===== config.mk =====
export PLATFORM = ihp-sg13g2
export DESIGN_NAME = seg7_scan_driver
export DESIGN_NICKNAME = d
export VERILOG_FILES = /design/src/rtl/seg7_scan_driver.sv
export SDC_FILE = /design/constraint.sdc
export NUM_CORES = 1
export LEC_CHECK = 0
export BUFFER_PORTS_ARGS = -buffer_cell sg13g2_buf_2
export CAP_MARGIN = 30
export CORE_AREA = 30 30 147 150
export DETAILED_ROUTE_END_ITERATION = 7
export DIE_AREA = 0 0 177 180
export RECOVER_POWER = 100
export SLEW_MARGIN = 20
export SYNTH_ARGS = -nofsm -noshare
export SYNTH_HDL_FRONTEND = slang
export SYNTH_SLANG_ARGS = --single-unit

===== constraint.sdc =====
create_clock -name clk_1khz -period 1.2 [get_ports clk_1khz]
set_clock_uncertainty 0.1 [all_clocks]
set_input_delay 0.12 -clock clk_1khz [delete_from_list [all_inputs] [get_ports clk_1khz]]
set_output_delay 0.12 -clock clk_1khz [all_outputs]
set_load 0.01 [all_outputs]

===== src/rtl/seg7_scan_driver.sv =====
// Six-digit (parameterisable) multiplexed 7-segment scan driver with frame-synchronous snapshot,
// blank/blink masks and optional leading-zero suppression (SEG7_LEADING_ZERO_BLANK_EN).
module seg7_scan_driver #(
  parameter int NUM_DIGITS     = 6,
  parameter int DWELL          = 1,
  parameter int BLINK_DIV      = 125,
  parameter bit SEG_ACTIVE_LOW = 1'b0
) (
  input  logic                    clk_1khz,
  input  logic                    switch_clr,
  input  logic [4*NUM_DIGITS-1:0] digits_in,
  input  logic [NUM_DIGITS-1:0]   blank_mask,
  input  logic [NUM_DIGITS-1:0]   blink_mask,
  output logic [6:0]              seg_out,
  output logic [NUM_DIGITS-1:0]   dig_sel,
  output logic                    frame_start,
  output logic                    blink_phase
);

  localparam int IDX_W   = (NUM_DIGITS > 1) ? $clog2(NUM_DIGITS) : 1;
  localparam int DWELL_W = (DWELL > 1) ? $clog2(DWELL) : 1;
  localparam int BLINK_W = (BLINK_DIV > 1) ? $clog2(BLINK_DIV) : 1;

  localparam logic [IDX_W-1:0]   LAST_IDX   = IDX_W'(NUM_DIGITS - 1);
  localparam logic [DWELL_W-1:0] LAST_DWELL = DWELL_W'(DWELL - 1);
  localparam logic [BLINK_W-1:0] LAST_BLINK = BLINK_W'(BLINK_DIV - 1);

  typedef enum logic {
    ST_IDLE = 1'b0,
    ST_SCAN = 1'b1
  } state_t;

  state_t                  state_reg, state_next;
  logic [IDX_W-1:0]        idx_reg, idx_next;
  logic [DWELL_W-1:0]      dwell_reg, dwell_next;
  logic                    frame_start_reg, frame_start_next;
  logic                    reload;

  logic [4*NUM_DIGITS-1:0] snap_reg;
  logic [NUM_DIGITS-1:0]   bmask_reg;
  logic [NUM_DIGITS-1:0]   kmask_reg;
  logic [NUM_DIGITS-1:0]   lz_mask;

  logic [BLINK_W-1:0]      blink_cnt_reg;
  logic                    blink_phase_reg;

  logic [NUM_DIGITS-1:0]   dig_onehot;
  logic [NUM_DIGITS-1:0]   digit_dark;
  logic [6:0]              digit_seg [NUM_DIGITS];
  logic [6:0]              seg_lit;

  function automatic logic [6:0] bcd_to_seg(input logic [3:0] value);
    logic [6:0] pattern;
    pattern = 7'b0000000;
    case (value)
      4'd0:    pattern = 7'b0111111;
      4'd1:    pattern = 7'b0000110;
      4'd2:    pattern = 7'b1011011;
      4'd3:    pattern = 7'b1001111;
      4'd4:    pattern = 7'b1100110;
      4'd5:    pattern = 7'b1101101;
      4'd6:    pattern = 7'b1111101;
      4'd7:    pattern = 7'b0000111;
      4'd8:    pattern = 7'b1111111;
      4'd9:    pattern = 7'b1101111;
      default: pattern = 7'b0000000;
    endcase
    return pattern;
  endfunction

  // Blink timebase runs regardless of scan state; it is deliberately not frame-aligned.
  always_ff @(posedge clk_1khz or negedge switch_clr) begin
    if (!switch_clr) begin
      blink_cnt_reg   <= '0;
      blink_phase_reg <= 1'b1;
    end else if (blink_cnt_reg == LAST_BLINK) begin
      blink_cnt_reg   <= '0;
      blink_phase_reg <= ~blink_phase_reg;
    end else begin
      blink_cnt_reg   <= blink_cnt_reg + 1'b1;
    end
  end

  always_ff @(posedge clk_1khz or negedge switch_clr) begin
    if (!switch_clr) begin
      state_reg       <= ST_IDLE;
      idx_reg         <= '0;
      dwell_reg       <= '0;
      frame_start_reg <= 1'b0;
    end else begin
      state_reg       <= state_next;
      idx_reg         <= idx_next;
      dwell_reg       <= dwell_next;
      frame_start_reg <= frame_start_next;
    end
  end

  always_comb begin
    state_next       = state_reg;
    idx_next         = idx_reg;
    dwell_next       = dwell_reg;
    frame_start_next = 1'b0;
    reload           = 1'b0;
    case (state_reg)
      ST_IDLE: begin
        state_next       = ST_SCAN;
        idx_next         = '0;
        dwell_next       = '0;
        frame_start_next = 1'b1;
        reload           = 1'b1;
      end
      ST_SCAN: begin
        if (dwell_reg != LAST_DWELL) begin
          dwell_next = dwell_reg + 1'b1;
        end else begin
          dwell_next = '0;
          if (idx_reg == LAST_IDX) begin
            idx_next         = '0;
            frame_start_next = 1'b1;
            reload           = 1'b1;
          end else begin
            idx_next = idx_reg + 1'b1;
          end
        end
      end
      default: state_next = ST_IDLE;
    endcase
  end

  // The snapshot only moves at frame boundaries, which is what keeps a frame from tearing.
  always_ff @(posedge clk_1khz or negedge switch_clr) begin
    if (!switch_clr) begin
      snap_reg  <= '0;
      bmask_reg <= '0;
      kmask_reg <= '0;
    end else if (reload) begin
      snap_reg  <= digits_in;
      bmask_reg <= blank_mask | lz_mask;
      kmask_reg <= blink_mask;
    end
  end

`ifdef SEG7_LEADING_ZERO_BLANK_EN
  // higher_clear[gi]: every digit above gi is zero or explicitly blanked.
  logic [NUM_DIGITS-1:1] higher_clear;

  assign lz_mask[0] = 1'b0;

  generate
    for (genvar gi = NUM_DIGITS - 1; gi >= 1; gi--) begin : g_lz
      if (gi == NUM_DIGITS - 1) begin : g_top
        assign higher_clear[gi] = 1'b1;
      end else begin : g_lower
        assign higher_clear[gi] = higher_clear[gi+1] &
                                  ((digits_in[4*(gi+1) +: 4] == 4'd0) | blank_mask[gi+1]);
      end
      assign lz_mask[gi] = (digits_in[4*gi +: 4] == 4'd0) & higher_clear[gi];
    end
  endgenerate
`else
  assign lz_mask = '0;
`endif

  generate
    for (genvar gi = 0; gi < NUM_DIGITS; gi++) begin : g_digit
      assign dig_onehot[gi] = (state_reg == ST_SCAN) && (idx_reg == IDX_W'(gi));
      assign digit_dark[gi] = bmask_reg[gi]
                            | (kmask_reg[gi] & ~blink_phase_reg)
                            | (snap_reg[4*gi +: 4] > 4'd9);
      assign digit_seg[gi]  = digit_dark[gi] ? 7'b0000000 : bcd_to_seg(snap_reg[4*gi +: 4]);
    end
  endgenerate

  always_comb begin
    seg_lit = 7'b0000000;
    for (int i = 0; i < NUM_DIGITS; i++) begin
      if (dig_onehot[i]) begin
        seg_lit = seg_lit | digit_seg[i];
      end
    end
  end

  generate
    if (SEG_ACTIVE_LOW) begin : g_pol_low
      assign seg_out = ~seg_lit;
      assign dig_sel = ~dig_onehot;
    end else begin : g_pol_high
      assign seg_out = seg_lit;
      assign dig_sel = dig_onehot;
    end
  endgenerate

  assign frame_start = frame_start_reg;
  assign blink_phase = blink_phase_reg;

endmodule


==> results.sh, run 1 <==
export IMPL_worst_path_max_fanout=5
export IMPL_ys_ff_latch=49
export IMPL_slowest_delay_ns=0.23
export IMPL_die_w_um=177
export IMPL_crit_path_top_delay_cell="nor4_2"
export IMPL_synth_seq_area_share_pct=45.2
export IMPL_crit_path_start="idx_reg[2]$_DFF_PN0_"
export IMPL_wl_per_cell_um=24.3
export IMPL_arrival_ns=1.26
export IMPL_crit_buf_inv=1
export IMPL_cp_endpoint="seg_out[3]"
export IMPL_antenna_found_initial=0
export IMPL_r2r_setup_slack_ns=-0.06
export IMPL_vdd_drop_max_mv=7.30
export IMPL_p_leak_nw=451
export IMPL_gp_congestion=0.546
export IMPL_hold_viol=0
export IMPL_avgSynthCellArea_um2=15.8
export IMPL_die_area_um2=31900
export IMPL_reg2reg_to="snap_reg[18]$_DFFE_PN0P_"
export IMPL_h_tree_depth=3
export IMPL_syn_num_nets=374
export IMPL_numCtsBuffers=9
export IMPL_cts_sinks=49
export IMPL_row_count=31
export IMPL_layout_drive_gt1_share_pct=21.7
export IMPL_drv_fanout=0
export IMPL_reg2regPathDepth=8
export IMPL_ios=53
export IMPL_route_metal3_wl_um=5570
export IMPL_crit_cells=6
export IMPL_chipHeight_um=180
export IMPL_nWellTaps=0
export IMPL_io_buffers=52
export IMPL_grt_start_max_net_pins=9
export IMPL_path_class="reg2out"
export IMPL_drtIter0Drc=104
export IMPL_pwr_density_cell_nw_per_um2=519
export IMPL_grt_overflow=0
export IMPL_period_needed_ns=1.48
export IMPL_status="complete, but fails checks"
export IMPL_setup_ws_ns=-0.281
export IMPL_antenna_left=0
export IMPL_via_count=2933
export IMPL_r2r_start="idx_reg[2]$_DFF_PN0_"
export IMPL_finalCritPeriodShare_pct=123
export IMPL_initial_utilization_pct=38.9
export IMPL_grt_pass1_wl_um=19400
export IMPL_yosys_warnings=1
export IMPL_rsz0062_at_grt="true"
export IMPL_wl_metal2_um=6520
export IMPL_cp_end_kind="output pin"
export IMPL_path_cells="nand2b_2 -> nor4_2 -> and3_1 -> a221oi_1 -> nand4_1 -> buf_2"
export IMPL_cts_buffer_depth=2
export IMPL_largest_reg_flops=24
export IMPL_insertion_delay_ns=0.24
export IMPL_coreArea_um2=13700
export IMPL_hpwlAfterDp_um=9540
export IMPL_max_cap_violations=0
export IMPL_nets=540
export IMPL_antennaDiodeCount=0
export IMPL_drc=0
export IMPL_maxSlewHeadroom_pct=90.5
export IMPL_hold_path_class="in2async"
export IMPL_via_per_inst=5.79
export IMPL_slew_violations=0
export IMPL_cts_tree="done"
export IMPL_cp_required_ns=0.98
export IMPL_ys_types=31
export IMPL_nFillCells=800
export IMPL_final_core_util_pct=52.6
export IMPL_metal4_length_um=251
export IMPL_whs_ns=0.0947
export IMPL_cts_clk_slew_worst_paths_ns=0.06
export IMPL_critPathLaunchType="flip-flop"
export IMPL_worstMarginPinSlew_ns=0.237
export IMPL_totalWireLength_um=12300
export IMPL_syn_inst=336
export IMPL_grt_pass1_vias=3005
export IMPL_synth_area_um2=5310
export IMPL_cp_top_family="simple AND/OR/NAND/NOR gates"
export IMPL_root_buffer="buf_4"
export IMPL_setup_violations=15
export IMPL_violations="negative setup slack"
export IMPL_grt_util_all_layers_pct=5.24
export IMPL_fmax_ghz=0.675
export IMPL_syn_to_final_growth_pct=35.3
export IMPL_drt_first_pass_iters=4
## synthesized netlist by cell type
library cell / count / area, µm²
a21o_1: 6 / 76.2
a21oi_1: 27 / 245
a221oi_1: 5 / 72.6
a22oi_1: 9 / 97.6
and2_1: 12 / 109
and3_1: 5 / 63.5
and4_1: 3 / 43.5
buf_1: 5 / 36.3
buf_2: 6 / 54.4
buf_4: 5 / 72.6
buf_8: 2 / 47.2
dfrbpq_1: 49 / 2400
inv_1: 19 / 103
mux2_1: 21 / 381
nand2_1: 29 / 210
nand2b_1: 12 / 109
nand2b_2: 2 / 29.0
nand3_1: 12 / 109
nand4_1: 7 / 76.2
nor2_1: 19 / 138
nor2b_1: 9 / 81.6
nor2b_2: 2 / 25.4
nor3_1: 5 / 45.4
nor4_1: 1 / 10.9
nor4_2: 3 / 65.3
o21ai_1: 44 / 399
or2_1: 5 / 45.4
or4_1: 1 / 14.5
tiehi: 1 / 7.26
xnor2_1: 3 / 43.5
xor2_1: 7 / 102
## cell families (layout without fill, tap and decap cells)
logic type / after synthesis / count (layout) / share of synthesized area [%]
AO/OA/AOI/OAI: 91 / 91 / 16.8
XOR/XNOR: 10 / 10 / 2.73
other: 1 / 1 / 0.137
buffers and inverters: 37 / 208 / 5.91
AND/OR/NAND/NOR: 127 / 127 / 22.1
flip-flops: 49 / 49 / 45.2
multiplexers: 21 / 21 / 7.17
## layout by cell type, fill, tap and decap left out, types with 4 or more instances in the layout
cell type / n
and2_1: 11
nand3_1: 12
xor2_1: 7
o21ai_1: 44
dfrbpq_1: 41
a22oi_1: 9
nor2_1: 16
a21oi_1: 25
nand2b_1: 11
nand4_1: 7
nor4_2: 4
dlygate4sd3_1: 36
buf_1: 63
a221oi_1: 5
buf_2: 65
buf_8: 9
buf_4: 9
nand2_1: 29
a21o_1: 6
inv_1: 26
or2_1: 5
and3_1: 4
nor2b_1: 8
mux2_1: 21
dfrbpq_2: 8
## metal layers
metal / track usage [%] / share of wire, %
Metal3: 8.69 / 45
Metal4: 0 / 2.0
Metal2: 12.6 / 53
Metal5: 0 / 0
## timing repair
action                                 4_1_cts  5_1_grt
hold buffers                                36        0
resized for setup                           16       20
setup buffers                                8       12
endpoints found under the hold margin       36        0
setup endpoints to repair                   14       38
gates cloned                                 0        0
pin swaps                                   16       14
## final cells by class
| class | count | area (µm²) | area share [%] |
|---|---|---|---|
| Sequential cell | 49 | 2410 | 33.6 |
| Tie cell | 1 | 7.26 | 0.101 |
| Clock inverter | 7 | 38.1 | 0.530 |
| Inverter | 19 | 103 | 1.44 |
| Timing Repair Buffer | 173 | 1850 | 25.7 |
| Multi-Input combinational cell | 249 | 2650 | 36.9 |
| Clock buffer | 9 | 131 | 1.82 |
## worst min path at each step
stage	cells after the start	start	to
after floorplan	0	switch_clr	blink_cnt_reg[0]$_DFF_PN0_
after global placement	3	digits_in[5]	snap_reg[5]$_DFFE_PN0P_
after detailed placement	3	digits_in[21]	snap_reg[21]$_DFFE_PN0P_
after CTS	1	switch_clr	snap_reg[4]$_DFFE_PN0P_
after global routing	1	switch_clr	snap_reg[4]$_DFFE_PN0P_
final	1	switch_clr	snap_reg[4]$_DFFE_PN0P_
## report_power, final
part | switching, mW | internal (mW)
combinational | 0.305 | 0.357
sequential | 0.0801 | 2.31
clock | 0.385 | 0.294
## through the flow
stage          TNS, ns  instances  instance area (µm²)  setup slack [ns]  total power [mW]
2_1_floorplan        0        336                 5310            0.0772              2.73
3_3_place_gp         0        436                 6160           0.00281              2.95
3_5_place_dp   -0.0495        436                 6160           -0.0380              2.96
4_1_cts          -1.59        496                 7050            -0.262              3.73
5_1_grt          -4.49        507                 7190            -0.400              3.88
6_report         -1.96        507                 7190            -0.281              3.73
Note: power is estimated with default switching activity, not from simulation.
==> run 2, diff against run 1 <==
Settings changed: SKIP_LAST_GASP set to 1.
==> results.sh, run 2 (same netlist as run 1, synthesis figures left out) <==
export IMPL_layout_drive_gt1_share_pct=21.5
export IMPL_mostFrequentLayoutCell="buf_2"
export IMPL_grt_overflow=0
export IMPL_syn_to_final_growth_pct=35.3
export IMPL_setup_tns_final_ns=-1.93
export IMPL_placed_cells=436
export IMPL_cts_sinks=49
export IMPL_cts_tree="done"
export IMPL_rsz0062_at_grt="true"
export IMPL_final_cell_mix="buf_2, buf_1, o21ai_1, dfrbpq_1, dlygate4sd3_1"
export IMPL_slew_violations=0
export IMPL_wl_per_cell_um=24.3
export IMPL_seqPwrFrac_pct=64.1
export IMPL_r2r_setup_slack_ns=-0.05
export IMPL_nets=540
export IMPL_io_buffers=52
export IMPL_switching_share_pct=20.6
export IMPL_grt_start_max_net_pins=9
export IMPL_pwr_share_comb_pct=17.7
export IMPL_reg2reg_to="snap_reg[18]$_DFFE_PN0P_"
export IMPL_drt_first_pass_iters=4
export IMPL_numCtsBuffers=9
export IMPL_antenna_left=0
export IMPL_violations="negative setup slack"
export IMPL_r2r_start="idx_reg[2]$_DFF_PN0_"
export IMPL_placed_area_um2=6160
export IMPL_cp_required_ns=0.98
export IMPL_via_count=2930
export IMPL_pre_cts_ws_ns=-0.0380
export IMPL_nWellTaps=0
export IMPL_insertion_delay_ns=0.24
export IMPL_setup_violations=13
export IMPL_coreArea_um2=13700
export IMPL_p_leak_nw=451
export IMPL_p_int_mw=2.96
export IMPL_path_class="reg2out"
export IMPL_totalWireLength_um=12300
export IMPL_fmax_ghz=0.673
export IMPL_vdd_drop_max_mv=7.29
export IMPL_antenna_found_initial=0
export IMPL_max_cap_violations=0
export IMPL_wl_metal2_um=6470
export IMPL_switching_power_uw=767
export IMPL_stdcell_area_um2=7190
export IMPL_whs_ns=0.0967
export IMPL_grt_util_all_layers_pct=5.24
export IMPL_grt_pass1_wl_um=19400
export IMPL_drtIter0Drc=95
export IMPL_route_metal3_wl_um=5580
export IMPL_cts_clk_slew_worst_paths_ns=0.06
export IMPL_worst_path_max_fanout=5
export IMPL_root_buffer="buf_4"
export IMPL_hold_path_class="in2async"
export IMPL_critPathLaunchType="flip-flop"
export IMPL_cts_buffer_depth=2
export IMPL_antennaDiodeCount=0
export IMPL_die_w_um=177
export IMPL_grt_pass1_vias=3003
export IMPL_status="complete, but fails checks"
export IMPL_setup_ws_ns=-0.286
export IMPL_hpwlAfterDp_um=9540
export IMPL_period_needed_ns=1.49
export IMPL_cp_end_kind="output pin"
export IMPL_gp_congestion=0.546
export IMPL_maxSlewHeadroom_pct=90.6
export IMPL_pwr_density_cell_nw_per_um2=518
export IMPL_drc=0
export IMPL_chipHeight_um=180
export IMPL_arrival_ns=1.27
export IMPL_final_core_util_pct=52.6
export IMPL_drv_fanout=0
export IMPL_worstMarginPinSlew_ns=0.235
export IMPL_die_area_um2=31900
export IMPL_p_total_mw=3.73
export IMPL_initial_utilization_pct=38.9
export IMPL_metal4_length_um=288
export IMPL_layoutNonFillerInstCount=507
export IMPL_row_count=31
export IMPL_pwr_share_clk_pct=18.2
export IMPL_h_tree_depth=3
export IMPL_largest_reg_flops=24
export IMPL_reg2regPathDepth=8
export IMPL_hold_viol=0
export IMPL_finalCritPeriodShare_pct=124
export IMPL_ios=53
export IMPL_via_per_inst=5.78
[run 2: cell type report]
type	count	area [µm²]
sequential	49	2410
multi-input combinational	249	2650
clock inverter	7	38.1
timing repair buffer	173	1850
tie	1	7.26
inverter	19	103
clock buffer	9	131
fill	799	6480
[run 2: worst max-delay path by stage]
stage,start,to,slack [ns]
3_5_place_dp,state_reg$_DFF_PN0_,seg_out[3],-0.04
6_report,idx_reg[2]$_DFF_PN0_,seg_out[3],-0.29
3_3_place_gp,state_reg$_DFF_PN0_,snap_reg[2]$_DFFE_PN0P_,0.003
5_1_grt,idx_reg[2]$_DFF_PN0_,seg_out[3],-0.40
4_1_cts,idx_reg[1]$_DFF_PN0_,seg_out[3],-0.26
2_1_floorplan,idx_reg[0]$_DFF_PN0_,snap_reg[6]$_DFFE_PN0P_,0.08
[run 2: metal layers]
| metal | track usage, % | part of all wire, % | vias up |
|---|---|---|---|
| Metal4 | 0 | 2.3 | 0 |
| Metal3 | 8.69 | 45 | 70 |
| Metal5 | 0 | 0 | - |
| Metal2 | 12.6 | 52 | 1310 |
| Metal1 | - | - | 1550 |
[run 2: power by group through the flow]
stage | combinational (mW) | clock, mW | sequential (mW)
finish | 0.661 | 0.677 | 2.39
global route | 0.719 | 0.764 | 2.40
CTS | 0.640 | 0.701 | 2.38
detailed placement | 0.554 | 0 | 2.41
global placement | 0.543 | 0 | 2.41
floorplan | 0.342 | 0 | 2.39
[run 2: worst max-delay path, stage by stage, from the launching register on]
cell,delay [ns]
dfrbpq_2,0.21
nand2b_2,0.11
nor4_2,0.23
and3_1,0.19
a221oi_1,0.11
nand4_1,0.07
buf_2,0.10
[run 2: timing repair]
item                                   4_1_cts  5_1_grt
gates resized for setup                     16       19
setup buffers                                8       12
pin swaps                                   15       14
endpoints found under the hold margin       36        0
cloned                                       0        0
setup endpoints to repair                   14       38
hold buffers                                36        0
==> run 3, diff against run 2 <==
Settings changed: PLACE_DENSITY set to 0.62.
==> results.sh, run 3 (same netlist as run 1, synthesis figures left out) <==
export IMPL_status="complete, but fails checks"
export IMPL_violations="negative setup slack"
export IMPL_hp_start="bmask_reg[0]$_DFFE_PN0P_"
export IMPL_vdd_drop_max_mv=8.99
export IMPL_grt_util_metal3_pct=8.69
export IMPL_cp_top_family="simple AND/OR/NAND/NOR gates"
export IMPL_reg2regPathDepth=8
export IMPL_mostFrequentLayoutCell="buf_2"
export IMPL_final_cell_mix="buf_2, buf_1, o21ai_1, dfrbpq_1, dlygate4sd3_1"
export IMPL_period_needed_ns=1.47
export IMPL_slowest_delay_ns=0.21
export IMPL_maxSlewHeadroom_pct=90.8
export IMPL_use_metal4_pct=0
export IMPL_cts_clk_slew_worst_paths_ns=0.05
export IMPL_drc=0
export IMPL_pre_cts_ws_ns=-0.0716
export IMPL_path_common_cell="a221oi_1"
export IMPL_ios=53
export IMPL_grt_pass1_wl_um=18400
export IMPL_cp_required_ns=0.98
export IMPL_multi_input_area_um2=2630
export IMPL_cts_tree="done"
export IMPL_die_w_um=177
export IMPL_hold_path_end="bmask_reg[0]$_DFFE_PN0P_"
export IMPL_largest_reg_flops=24
export IMPL_path_cells="buf_1 -> nor2b_2 -> nand3_1 -> a221oi_1 -> a221oi_1 -> nand4_1 -> buf_2"
export IMPL_final_core_util_pct=52.5
export IMPL_initial_utilization_pct=38.9
export IMPL_hold_path_class="reg2reg"
export IMPL_totalWireLength_um=12100
export IMPL_chipHeight_um=180
export IMPL_path_class="reg2out"
export IMPL_cp_end_kind="output pin"
export IMPL_hpwlAfterDp_um=9550
export IMPL_r2r_setup_slack_ns=-0.01
export IMPL_drtIter0Drc=137
export IMPL_min_path_cells=1
export IMPL_setup_ws_ns=-0.273
export IMPL_reg2reg_to="snap_reg[14]$_DFFE_PN0P_"
export IMPL_pwr_density_cell_nw_per_um2=518
export IMPL_r2r_start="idx_reg[2]$_DFF_PN0_"
export IMPL_wl_per_cell_um=23.9
export IMPL_max_cap_violations=0
export IMPL_grt_util_all_layers_pct=4.99
export IMPL_fmax_ghz=0.679
export IMPL_drv_fanout=0
export IMPL_crit_path_top_delay_cell="dfrbpq_2"
export IMPL_coreArea_um2=13700
export IMPL_finalCritPeriodShare_pct=123
export IMPL_nWellTaps=0
export IMPL_use_metal2_pct=11.5
export IMPL_crit_buf_inv=2
export IMPL_grt_pass1_vias=2964
export IMPL_layout_drive_gt1_share_pct=21.4
export IMPL_via_per_inst=5.71
export IMPL_worst_path_max_fanout=4
export IMPL_numCtsBuffers=9
export IMPL_gr_max_usage_layer="Metal2"
export IMPL_seq_area_um2=2420
export IMPL_row_count=31
export IMPL_io_buffers=52
export IMPL_cts_sinks=49
export IMPL_die_area_um2=31900
export IMPL_hold_viol=0
export IMPL_grt_start_max_net_pins=9
export IMPL_rsz0062_at_grt="true"
export IMPL_worstMarginPinSlew_ns=0.231
export IMPL_critPathLaunchType="flip-flop"
export IMPL_syn_to_final_growth_pct=35.1
export IMPL_gp_congestion=0.540
export IMPL_antenna_found_initial=0
export IMPL_arrival_ns=1.25
export IMPL_cts_buffer_depth=2
export IMPL_h_tree_depth=3
export IMPL_insertion_delay_ns=0.23
export IMPL_nets=537
export IMPL_antennaDiodeCount=0
export IMPL_setup_violations=18
export IMPL_drt_first_pass_iters=4
export IMPL_via_count=2877
export IMPL_p_leak_nw=451
export IMPL_nFillCells=802
export IMPL_slew_violations=0
export IMPL_grt_overflow=0
export IMPL_root_buffer="buf_4"
export IMPL_antenna_left=0
## run 3: cell type report
type	count	area share [%]
multi-input cells	249	36.6
flip-flops and latches	49	33.7
repair buffers	170	25.9
clock buffers	9	1.82
inverters	19	1.44
clock inverters	7	0.531
tie cells	1	0.101
## run 3: where the power goes
| part | switching (mW) | internal, mW |
|---|---|---|
| clock | 0.378 | 0.294 |
| combinational | 0.297 | 0.359 |
| sequential | 0.0829 | 2.31 |
## run 3: how the worst max path moves through the flow
stage | to | cells past startpoint | slack [ns] | start
6_report | seg_out[3] | 7 | -0.27 | idx_reg[2]$_DFF_PN0_
5_1_grt | seg_out[0] | 7 | -0.36 | idx_reg[0]$_DFF_PN0_
4_1_cts | seg_out[3] | 6 | -0.25 | state_reg$_DFF_PN0_
3_5_place_dp | seg_out[3] | 7 | -0.07 | idx_reg[2]$_DFF_PN0_
3_3_place_gp | seg_out[3] | 7 | -0.07 | idx_reg[2]$_DFF_PN0_
2_1_floorplan | snap_reg[6]$_DFFE_PN0P_ | 6 | 0.08 | idx_reg[0]$_DFF_PN0_
## run 3: metal layers
layer | vias up | part of all wire [%] | routed length [µm]
Metal5 | - | 0 | 0
Metal4 | 0 | 1.5 | 179
Metal3 | 47 | 47 | 5640
Metal2 | 1289 | 52 | 6230
Metal1 | 1541 | - | -
## run 3: worst reg2reg max path, stage by stage (launching register included)
cell and delay, ns:
dfrbpq_2 0.21, buf_8 0.08, and2_1 0.10, and2_1 0.11, nand2b_2 0.11, buf_8 0.09, buf_2 0.08, buf_8 0.07
mux2_1 0.15
## run 3: through the flow
stage | total power [mW] | instance area, µm² | TNS [ns] | instances | hold WS [ns]
global route | 3.87 | 7180 | -3.46 | 504 | 0.232
finish | 3.72 | 7180 | -1.88 | 504 | 0.221
CTS | 3.72 | 7070 | -1.66 | 495 | 0.225
floorplan | 2.73 | 5310 | 0 | 336 | 0.116
global placement | 2.95 | 6170 | -0.289 | 436 | 0.183
detailed placement | 2.96 | 6180 | -0.492 | 437 | 0.187
## run 3: timing repair
action | in CTS | in global routing
pin swaps | 17 | 18
hold buffers | 37 | 0
setup buffers | 5 | 12
endpoints found under the hold margin | 37 | 0
gates resized for setup | 20 | 9
setup endpoints to repair | 28 | 36
